$ cat src/rtl/tow_pkg.sv
// Shared types for the tug-of-war game: match phases, winner codes, score helper.
// Latency: none (types and a pure function only).
// Backpressure: not applicable.
package tow_pkg;

   typedef enum logic [2:0] {
      PH_IDLE       = 3'd0,
      PH_COUNTDOWN  = 3'd1,
      PH_PLAY       = 3'd2,
      PH_ROUND_END  = 3'd3,
      PH_MATCH_OVER = 3'd4
   } phase_t;

   localparam logic [1:0] WIN_NONE = 2'b00;
   localparam logic [1:0] WIN_L    = 2'b10;
   localparam logic [1:0] WIN_R    = 2'b01;

   // Scores stop at 15 rather than wrapping back to 0.
   function automatic logic [3:0] sat_inc(input logic [3:0] v);
      return (v == 4'hF) ? v : v + 4'd1;
   endfunction

endpackage

$ cat src/rtl/match_ctrl_tick_gen.sv
// Free-running step counter: emits a one-cycle tick every PERIOD clocks.
// Latency: tick asserts PERIOD cycles after the last clear (or reset).
// Backpressure: none; clr restarts the count so the next step is full length.
module tick_gen #(
   parameter int PERIOD = 4
) (
   input  logic clk,
   input  logic reset,
   input  logic clr,
   output logic tick
);

   localparam int CW = (PERIOD > 1) ? $clog2(PERIOD) : 1;
   localparam logic [CW-1:0] LAST = CW'(PERIOD - 1);

   logic [CW-1:0] cnt_q, cnt_d;

   // Restart on clear, otherwise count up and wrap after the last value.
   always_comb begin
      if (clr || (cnt_q == LAST)) cnt_d = '0;
      else                        cnt_d = cnt_q + CW'(1);
   end

   // Counter register.
   always_ff @(posedge clk) begin
      if (reset) cnt_q <= '0;
      else       cnt_q <= cnt_d;
   end

   assign tick = (cnt_q == LAST);

endmodule

$ cat src/rtl/match_ctrl.sv
// Tug-of-war round/match sequencer: countdown, press gating, round and match scoring.
// Latency: presses reach l_move/r_move one cycle later; every output is a flop.
// Backpressure: none; presses outside PLAY, cancelled or on a scoring cycle are dropped.
module match_ctrl
   import tow_pkg::*;
#(
   parameter int WINS_TO_MATCH = 3,
   parameter int TICK_CYCLES   = 50_000_000,
   parameter int COUNT_STEPS   = 3,
   parameter int HOLD_STEPS    = 2
) (
   input  logic       clk,
   input  logic       reset,
   input  logic       start,
   input  logic       l_press,
   input  logic       r_press,
   input  logic       l_edge,
   input  logic       r_edge,
   output logic       l_move,
   output logic       r_move,
   output logic       field_clear,
   output logic [1:0] count_val,
   output logic [3:0] l_score,
   output logic [3:0] r_score,
   output logic [2:0] phase,
   output logic [1:0] match_winner
);

   localparam int HW = (HOLD_STEPS > 1) ? $clog2(HOLD_STEPS) : 1;

   phase_t          phase_q, phase_d;
   logic [1:0]      count_q, count_d;
   logic [1:0]      win_q, win_d;
   logic [3:0]      lsc_q, lsc_d, rsc_q, rsc_d;
   logic [HW-1:0]   hold_q, hold_d;
   logic            lmv_q, lmv_d, rmv_q, rmv_d, clr_q, clr_d;
   logic            won_l_q, won_l_d;
   logic            tick, tick_clr;
   logic            edge_l_win, edge_r_win, hold_done, match_done;

   // Exactly one edge lit decides a round; both lit is a field fault and is ignored.
   assign edge_l_win = l_edge & ~r_edge;
   assign edge_r_win = r_edge & ~l_edge;
   assign hold_done  = tick && (hold_q == HW'(HOLD_STEPS - 1));
   assign match_done = won_l_q ? (lsc_q == 4'(WINS_TO_MATCH)) : (rsc_q == 4'(WINS_TO_MATCH));
   // Every phase change restarts the step counter so each first step is full length.
   assign tick_clr   = (phase_d != phase_q);

   tick_gen #(.PERIOD(TICK_CYCLES)) u_tick (
      .clk   (clk),
      .reset (reset),
      .clr   (tick_clr),
      .tick  (tick)
   );

   // Phase register.
   always_ff @(posedge clk) begin
      if (reset) phase_q <= PH_IDLE;
      else       phase_q <= phase_d;
   end

   // Phase transitions.
   always_comb begin
      phase_d = phase_q;
      case (phase_q)
         PH_IDLE, PH_MATCH_OVER: if (start) phase_d = PH_COUNTDOWN;
         PH_COUNTDOWN:           if (tick && (count_q == 2'd1)) phase_d = PH_PLAY;
         PH_PLAY:                if (edge_l_win || edge_r_win) phase_d = PH_ROUND_END;
         PH_ROUND_END:           if (hold_done) phase_d = match_done ? PH_MATCH_OVER : PH_COUNTDOWN;
         default:                phase_d = PH_IDLE;
      endcase
   end

   // Next values of the output and bookkeeping registers.
   always_comb begin
      count_d = '0;
      win_d   = win_q;
      lsc_d   = lsc_q;
      rsc_d   = rsc_q;
      hold_d  = hold_q;
      won_l_d = won_l_q;
      lmv_d   = 1'b0;
      rmv_d   = 1'b0;
      clr_d   = 1'b0;
      case (phase_q)
         PH_IDLE, PH_MATCH_OVER: begin
            if (start) begin
               lsc_d = '0;
               rsc_d = '0;
               win_d = WIN_NONE;
               clr_d = 1'b1;
            end
         end
         PH_COUNTDOWN: begin
            count_d = tick ? count_q - 2'd1 : count_q;
         end
         PH_PLAY: begin
            hold_d = '0;
            if (edge_l_win) begin
               lsc_d   = sat_inc(lsc_q);
               won_l_d = 1'b1;
            end else if (edge_r_win) begin
               rsc_d   = sat_inc(rsc_q);
               won_l_d = 1'b0;
            end else begin
               // Simultaneous presses cancel each other.
               lmv_d = l_press & ~r_press;
               rmv_d = r_press & ~l_press;
            end
         end
         PH_ROUND_END: begin
            if (tick) hold_d = hold_q + HW'(1);
            if (hold_done) begin
               if (match_done) win_d = won_l_q ? WIN_L : WIN_R;
               else            clr_d = 1'b1;
            end
         end
         default: ;
      endcase
      // Each countdown begins from the top digit.
      if ((phase_q != PH_COUNTDOWN) && (phase_d == PH_COUNTDOWN)) count_d = 2'(COUNT_STEPS);
   end

   // Output and bookkeeping registers; reset also recentres the field once.
   always_ff @(posedge clk) begin
      if (reset) begin
         count_q <= '0;
         win_q   <= WIN_NONE;
         lsc_q   <= '0;
         rsc_q   <= '0;
         hold_q  <= '0;
         won_l_q <= 1'b0;
         lmv_q   <= 1'b0;
         rmv_q   <= 1'b0;
         clr_q   <= 1'b1;
      end else begin
         count_q <= count_d;
         win_q   <= win_d;
         lsc_q   <= lsc_d;
         rsc_q   <= rsc_d;
         hold_q  <= hold_d;
         won_l_q <= won_l_d;
         lmv_q   <= lmv_d;
         rmv_q   <= rmv_d;
         clr_q   <= clr_d;
      end
   end

   assign l_move       = lmv_q;
   assign r_move       = rmv_q;
   assign field_clear  = clr_q;
   assign count_val    = count_q;
   assign l_score      = lsc_q;
   assign r_score      = rsc_q;
   assign phase        = phase_q;
   assign match_winner = win_q;

endmodule
$ cat config.mk
export PLATFORM = asap7
export DESIGN_NAME = match_ctrl
export DESIGN_NICKNAME = d
export VERILOG_FILES = /design/src/rtl/tow_pkg.sv /design/src/rtl/match_ctrl_tick_gen.sv /design/src/rtl/match_ctrl.sv
export SDC_FILE = /design/constraint.sdc
export NUM_CORES = 1
export LEC_CHECK = 0
export ABC_AREA = 1
export BUFFER_PORTS_ARGS = -buffer_cell BUFx2_ASAP7_75t_R
export CORE_MARGIN = 1
export CORE_UTILIZATION = 60
export CORNER = TC
export DETAILED_ROUTE_END_ITERATION = 16
export PLACE_DENSITY = 0.81
export SLEW_MARGIN = 30
export SYNTH_ARGS = -nofsm -noshare
export SYNTH_HDL_FRONTEND = slang
export SYNTH_HIERARCHICAL = 1
export SYNTH_MINIMUM_KEEP_SIZE = 0
export SYNTH_SLANG_ARGS = --single-unit
$ cat constraint.sdc
# times in ps, capacitances in fF
create_clock -name clk -period 955 [get_ports clk]
set_clock_uncertainty 20 [all_clocks]
set_input_delay 191 -clock clk [delete_from_list [all_inputs] [get_ports clk]]
set_output_delay 191 -clock clk [all_outputs]
set_load 2 [all_outputs]
### Yosys cells after proc, flatten, opt, wreduce, memory -nomap -nowiden

Index checks and enable logic that the tools add are counted.

* flip-flop bits (word level): 46
* input bits: 7
* logic and storage cells: 97

* add/subtract/negate cells: 5
* equality and inequality tests: 23
* multiplexer cells: 31
* bitwise gates (word level): 9
* reduce and logical (&&, ||, !) cells: 18

Operator list (count)
* $add 26x1->26 const B: 1
* $eq 26x26->1 const B: 1
* $mux 4: 6
* $ne 2x2->1 const B: 9
* $pmux 4 s2: 2
* $mux 3: 5
* $mux 2: 7
* $pmux 3 s4: 1
* $add 4x1->4 const B: 2
* $eq 4x2->1 const B: 2
* $eq 4x4->1 const B: 2
* $reduce_and 4->1: 2
* $reduce_bool 2->1: 4
* $mux 1: 7
* $eq 3x1->1 const B: 2
* $eq 3x2->1 const B: 2
* $not 1->1: 5
* $reduce_and 5->1: 1
* $and 1x1->1: 4
* $pmux 1 s2: 2
* $pmux 2 s2: 1
* $reduce_and 2->1: 2
* $reduce_or 2->1: 2
* $reduce_or 4->1: 1
* other kinds (10): 13

### Depth between registers and ports, before layout

Gate-level depths: netlist of run 1.

* depth in word-level cells: 8
* mapped depth: 18
* depth with buffers taken out: 17

### By module

The synthesis of run 1 kept the hierarchy.

By module, submodules not included
* tick_gen: times used 1, cells an instance 191, area each 24.247 um2
* match_ctrl: times used 1, cells an instance 179, area each 20.164 um2

### Least setup slack after synthesis of run 1

No wires, ideal clock.

* kind: reg2reg
* start point: register u_tick.cnt_q[0]
* end point: register u_tick.cnt_q[0]
* library setup time: 20.2 ps
* data arrival time: 406.8 ps
* required time: 914.8 ps
* slack: 508.0 ps
* cell stages (with the launch flop): 18
* clock period less this slack: 447.0 ps
* cells stage by stage: DFFHQNx1 -> NOR2x2 -> NAND2x2 -> NOR2x2 -> NAND2x2 -> NOR2x1 -> INVx1 -> NOR2x1 -> INVx1 -> AOI21x1 -> INVx1 -> NOR2x1 -> AOI21x1 -> OAI21x1 -> NOR2x1 -> OAI21x1 -> BUFx12f -> NOR2x2

* word-level cells in the longest chain between the ends: 7
* elaborated cells on any way between the ends: 10
* classes of those cells: add/sub: 1; eq/ne: 2; mux: 3; reduce/logical: 4

RTL lines
* start: declaration: line match_ctrl_tick_gen.sv:16 `logic [CW-1:0] cnt_q, cnt_d;`
* start signal: assignment: line match_ctrl_tick_gen.sv:27 `else cnt_q <= cnt_d;`
* $eq 26x26->1 *: line match_ctrl_tick_gen.sv:30 `assign tick = (cnt_q == LAST);`
* net tick: line match_ctrl.sv:38 `logic tick, tick_clr;`
* $logic_and 1x1->1 (on tied branches): line match_ctrl.sv:44, match_ctrl.sv:67
* $mux 3 (on tied branches): line match_ctrl.sv:69, match_ctrl.sv:67
* $pmux 3 s4 *: line match_ctrl.sv:65 `case (phase_q)`
* $ne 3x3->1 *: line match_ctrl.sv:47 `assign tick_clr = (phase_d != phase_q);`
* net tick_clr: line match_ctrl.sv:38
* $logic_or 1x1->1 *: line match_ctrl_tick_gen.sv:20 `if (clr || (cnt_q == LAST)) cnt_d = '0;`
* $reduce_or 2->1 (no line) *

Mark *: on every way through the listed nets, which the timed path passes. The rest lies on a longest branch.
A chain may end at the register's enable or synchronous reset.

### Worst setup path after layout of run 1

* start point: register u_tick.cnt_q[0]
* end point: register u_tick.cnt_q[21]

The elaborated chain is that of the path after synthesis.

==> results of run 1 <==
[synth_stat cells]
cell / n
DFFHQNx1: 46
INVx3: 1
INVx1: 51
XNOR2x2: 8
OA21x2: 4
NOR2x2: 15
BUFx6f: 1
BUFx12f: 2
NOR2x1: 71
AO21x2: 1
OA211x2: 1
AOI21x1: 30
BUFx2: 1
NAND2x1: 56
XOR2x2: 9
NAND2x2: 3
AND3x1: 6
OAI21x1: 25
INVx2: 3
NAND3x1: 6
AND2x2: 18
OR2x2: 1
INVx5: 1
NOR3x1: 2
OR3x1: 2
AO21x1: 6
[state kept, by name, summed over array words and instances, names as in the netlist]
signal / flops
match_winner: 2
r_move: 1
r_score: 4
hold_q: 1
won_l_q: 1
u_tick/cnt_q: 26
l_move: 1
count_val: 2
phase: 3
l_score: 4
field_clear: 1
[cells by family (layout without fill, tap and decap cells)]
group | Yosys count | after routing | synth area share [%]
AOI/OAI and AO/OA | 67 | 67 | 17.04
xor gates and xnor gates | 17 | 17 | 6.139
buffers and inverters | 60 | 89 | 7.485
DFF | 46 | 46 | 30.20
and+or+nand+nor | 180 | 180 | 39.13
[layout make-up]
class / instances / area (um^2) / area share [%]
inverters: 56 / 2.581 / 5.369
flip-flops and latches: 46 / 13.41 / 27.90
multi-input cells: 264 / 27.67 / 57.57
well taps: 62 / 1.808 / 3.761
clock buffers: 8 / 0.7582 / 1.577
repair buffers: 25 / 1.837 / 3.822
[final timing paths]
kind                   start          endpoint  slack, ps  cells past startpoint
max          u_tick/cnt_q[0]  u_tick/cnt_q[21]        457                     17
min          match_winner[1]   match_winner[1]         43                      3
max reg2reg  u_tick/cnt_q[0]  u_tick/cnt_q[21]        457                     17
min reg2reg  match_winner[1]   match_winner[1]         43                      3
[stage by stage]
stage / hold slack [ps] / total power [uW]
after floorplan: 40.37 / 72.08
after global placement: 42.67 / 72.93
after detailed placement: 43.95 / 73.08
after CTS: 43.04 / 102.1
after global routing: 44.61 / 103.9
final: 42.61 / 101.4
[per-layer routing]
metal | track usage (%) | vias up | part of all wire (%)
M7 | 0 | - | 0
M6 | 0 | 0 | 0
M5 | 2.114 | 0 | 2.7
M4 | 2.213 | 19 | 5.9
M3 | 14.87 | 84 | 50
M2 | 16.87 | 1458 | 41
M1 | - | 1189 | -
[power groups by stage]
stage          clock network, uW  registers (uW)  logic (uW)
2_1_floorplan                  0            60.7        11.4
3_3_place_gp                   0            60.8        12.2
3_5_place_dp                   0            60.8        12.3
4_1_cts                     31.6            58.1        12.3
5_1_grt                     32.9            58.2        12.8
6_report                    31.1            58.1        12.3
[worst max-delay path, stage by stage (launching register included)]
cell      delay (ps)
DFFHQNx1          74
NOR2x2            25
NAND2x2           28
NOR2x2            22
NAND2x2           19
NOR2x1            16
INVx1             26
NOR2x1            27
INVx1             24
AOI21x1           20
INVx1             15
NOR2x1            14
AOI21x1           15
OAI21x1           13
NOR2x1            15
OAI21x1           14
BUFx3             60
AOI21x1           27
==> qor.yml, run 1 <==
finish:
  drive_gt1_share_pct: 24.56
  syn_to_final_growth_pct: 8.240
  layout.nets: 405
  layout_commonest_cell: "NOR2x1"
  layout_common_cells: "NOR2x1 (71), NAND2x1 (56), INVx1 (51)"
  final_util_pct: 67.31
  nFillCells: 388
  n_antenna_cell: 0
  finalNonFillerCells: 461
  fin_area_um2: 48.07
clock_network:
  clk_pin_slew_worst_paths_ps: 41
  cts_inserted_buffers: 5
  clk_path_buf_depth: 2
  clkLatencyLatePin_ps: 56
  cts_hold_buf: 0
  cts_num_sinks: 46
  cts_setup_buffers: 0
  h-tree-depth: 2
  tritoncts: "done"
  cts-resized-gates: 0
  root_buffer: "BUFx2"
power:
  seqPwrFrac_pct: 57.3
  combPwrFrac_pct: 12.1
  p_leak_uw: 0.04012
  internal_power_uw: 73.72
  clkPwrFrac_pct: 30.6
  ir_worst_vdd_mv: 0.7922
  p_switching_uw: 27.68
  power_density_nw_per_um2: 2110
  swShare_pct: 27.29
synth:
  ys_seq_elements: 46
  synth-warning-count: 33
  synth_top_cell_by_area: "DFFHQNx1"
  syn_area_um2: 44.41
  seq_area_frac_synth_pct: 30.20
  yosysUniqueCellTypes: 26
  synth_top_area_share_pct: 30.20
  synthTopCellsByArea: "DFFHQNx1 (30%), NOR2x1 (14%), NAND2x1 (11%), AOI21x1 (7.9%), OAI21x1 (6.6%)"
  syn-num-nets: 377
  postSynthCellCount: 370
  avgSynthCellArea_um2: 0.1200
timing:
  max_clock_freq_ghz: 2.007
  finalHoldViolations: 0
  slew_headroom_pct: 57.80
  layout_setup_ws_ps: 456.8
  rsz0062_at_grt: "no"
  finalCritPeriodShare_pct: 52.17
  setup_viol: 0
  tightest_slew_ps: 135.0
  setup_tns_ps: 0
  period_needed_ps: 498.2
  timing.final.max_slew_violations: 0
floorplan:
  coreArea_um2: 71.41
  ioPinCount: 25
  chipWidth_um: 10.60
  start_util_pct: 62.19
  rows: 31
  die_area_um2: 112.4
  die_h_um: 10.60
routing:
  wl_per_cell_um: 1.386
  drt_iter0_markers: 30
  drtPass1Iterations: 3
  viasPerCell: 5.965
  m2Wirelength_um: 265
  wl_m3_um: 317
  vias: 2750
  remaining_drc_errors: 0
  ant_nets: 0
  wirelength_um: 639
  wl_m4_um: 38
outcome:
  outcome: "finished, final reports clean"
placed_design:
  placed_cells: 453
  pre_cts_ws_ps: 462.2
  routabilityCongestion: 0.5243
  numPortBuffers: 24
  placed_area_um2: 47.31
  dpl.hpwl_um: 511.4
critical_path:
  cp_data_arrival_time_ps: 519
  worstPathRequired_ps: 976
  path_class: "reg -> reg"
  critPathCaptureType: "register"
  cp_max_fo: 26
  cp-start-kind: "register"
min_path:
  holdCritPathClass: "reg -> reg"
global_routing:
  grt_pass1_vias: 2644
  grtUsageTotal_pct: 7.432
  grt-ovfl-total: 0
  grt_pass1_wl_um: 1101
  grt_start_max_net_pins: 27
run:
  drv_cap: 0
Power figures use the tool's default switching activity.
==> run 2, diff against run 1 <==
--- a/config.mk
+++ b/config.mk
@@ -8,10 +8,10 @@
 export ABC_AREA = 1
 export BUFFER_PORTS_ARGS = -buffer_cell BUFx2_ASAP7_75t_R
 export CORE_MARGIN = 1
-export CORE_UTILIZATION = 60
+export CORE_UTILIZATION = 55
 export CORNER = TC
 export DETAILED_ROUTE_END_ITERATION = 16
-export PLACE_DENSITY = 0.81
+export PLACE_DENSITY = 0.79
 export SLEW_MARGIN = 30
 export SYNTH_ARGS = -nofsm -noshare
 export SYNTH_HDL_FRONTEND = slang
==> constraint.sdc (replaced) <==
# times in ps, capacitances in fF
create_clock -name clk -period 451 [get_ports clk]
set_clock_uncertainty 20 [all_clocks]
set_input_delay 90.2 -clock clk [delete_from_list [all_inputs] [get_ports clk]]
set_output_delay 90.2 -clock clk [all_outputs]
set_load 2 [all_outputs]
==> qor.yml, run 2 (synthesis results as in run 1) <==
timing:
  timing.final.max_slew_violations: 0  # unchanged
  layout_setup_ws_ps: 17.80  # -439.0 ps
  max_clock_freq_ghz: 2.308  # +15%
  finalHoldViolations: 0  # unchanged
  slew_headroom_pct: 74.61  # +17 points
  setup_tns_ps: 0  # unchanged
  tightest_slew_ps: 81.26  # -53.77 ps
  period_needed_ps: 433.2  # -65.02 ps
  finalCritPeriodShare_pct: 96.05  # +44 points
  setup_viol: 0  # unchanged
critical_path:
  cp_data_arrival_time_ps: 457  # -62 ps
  path_class: "reg -> reg"
  cp_max_fo: 13  # -50%
  cp_top_family: "simple AND/OR/NAND/NOR gates"
  worstPathRequired_ps: 475  # -501 ps
  cp-start-kind: "register"
  cp_num_buf_inv: 5  # +1
  cp_slowest_cell: "DFFHQNx1"
  crit_chain: "NOR2x1, NAND2x1, INVx1, NAND3x1, NOR2x1, INVx1, NOR2x1, INVx2, AOI21x1, INVx1, NOR2x1, AOI21x1, OAI21x1, NOR2x1, OAI21x1, BUFx10, AOI21x1"
  crit_top_cell: "NOR2x1"
  critPathCaptureType: "register"
  critPathMaxStageDelay_ps: 72  # about the same
finish:
  layout.nets: 425  # +4.9%
  nFillCells: 424  # +9.3%
  largest_reg_flops: 26  # unchanged
  n_antenna_cell: 0  # unchanged
  layout_common_cells: "NOR2x1 (71), NAND2x1 (56), INVx1 (50)"
  seqCellArea_um2: 13.41  # unchanged
  layout_commonest_cell: "NOR2x1"
  multiInputGateArea_um2: 27.67  # unchanged
  final_util_pct: 65.11  # -2.2 points
  syn_to_final_growth_pct: 12.87
  regMostFlops: "u_tick/cnt_q"
  fin_area_um2: 50.13  # +4.3%
  finalNonFillerCells: 483  # +4.8%
  drive_gt1_share_pct: 28.40  # +3.8 points
clock_network:
  tritoncts: "done"
  cts_inserted_buffers: 5  # unchanged
  clk_pin_slew_worst_paths_ps: 44  # +3 ps
  root_buffer: "BUFx2"
  clk_path_buf_depth: 2  # unchanged
  cts_num_sinks: 46  # unchanged
  h-tree-depth: 2  # unchanged
  cts_hold_buf: 0  # unchanged
  clkLatencyLatePin_ps: 57  # about the same
routing:
  drt_iter0_markers: 48  # +60%
  remaining_drc_errors: 0  # unchanged
  wirelength_um: 669  # +4.7%
  drtPass1Iterations: 3  # unchanged
  vias: 2875  # +4.5%
  viasPerCell: 5.952  # -0.22%
  ant_nets: 0  # unchanged
  wl_per_cell_um: 1.385  # about the same
floorplan:
  die_h_um: 10.99  # +3.6%
  chipWidth_um: 10.99  # +3.6%
  ioPinCount: 25  # unchanged
  start_util_pct: 57.69  # -4.5 points
  coreArea_um2: 76.98  # +7.8%
  die_area_um2: 120.7  # +7.3%
  rows: 32  # +3.2%
placed_design:
  dpl.hpwl_um: 514.7  # +0.65%
  numPortBuffers: 24  # unchanged
  placed_cells: 461  # +1.8%
  routabilityCongestion: 0.5579  # +6.4%
  placed_area_um2: 48.01  # +1.5%
  pre_cts_ws_ps: 10.10  # -452.1 ps
outcome:
  outcome: "finished, final reports clean"
run:
  drv_cap: 0  # unchanged
power:
  ir_worst_vdd_mv: 1.472  # +86%
  power_density_nw_per_um2: 4334  # +110%
  p_leak_uw: 0.04474  # +12%
global_routing:
  grt_pass1_vias: 2760  # +4.4%
  grtUsageTotal_pct: 7.059  # -0.37 points
  grt_start_max_net_pins: 27  # unchanged
  grt-ovfl-total: 0  # unchanged
  grt_pass1_wl_um: 1165  # +5.8%
min_path:
  holdCritPathClass: "in -> reg"
==> run 2: timing repair <==
item | CTS | global route
resized for setup | 0 | 5
setup endpoints to repair | 0 | 26
setup buffers | 0 | 13
==> run 2: cell type report <==
type	instances	area share (%)
sequential	46	26.76
tap	64	3.723
timing repair buffer	45	7.621
inverter	56	5.177
multi-input combinational	264	55.21
clock buffer	8	1.513
==> run 2: stage by stage <==
step           hold WS, ps  power (uW)
2_1_floorplan        40.37       152.6
3_3_place_gp         42.41       155.1
3_5_place_dp         43.18       155.4
4_1_cts              22.02       216.0
5_1_grt              19.35       223.0
6_report             22.70       217.3
==> run 2: path summary, 6_finish.rpt <==
check	start	end	slack [ps]	depth (start not counted)
max	u_tick/cnt_q[14]	u_tick/cnt_q[24]	18	17
min	l_press	l_move	23	2
max reg2reg	u_tick/cnt_q[14]	u_tick/cnt_q[24]	18	17
min reg2reg	r_score[3]	r_score[3]	41	1
==> run 2: per-layer routing <==
metal | part of all wire (%) | wire, um | track usage, %
M6 | 0 | 0 | 0
M3 | 50 | 332 | 14.23
M7 | 0 | 0 | 0
M4 | 5.1 | 34 | 1.850
M2 | 42 | 284 | 16.25
M5 | 2.5 | 17 | 1.920
==> run 2: where the power goes <==
group          switching, uW  total [uW]  internal, uW
logic                   18.6        28.6          10.0
registers               1.60         123           121
clock network           38.9        65.7          26.8
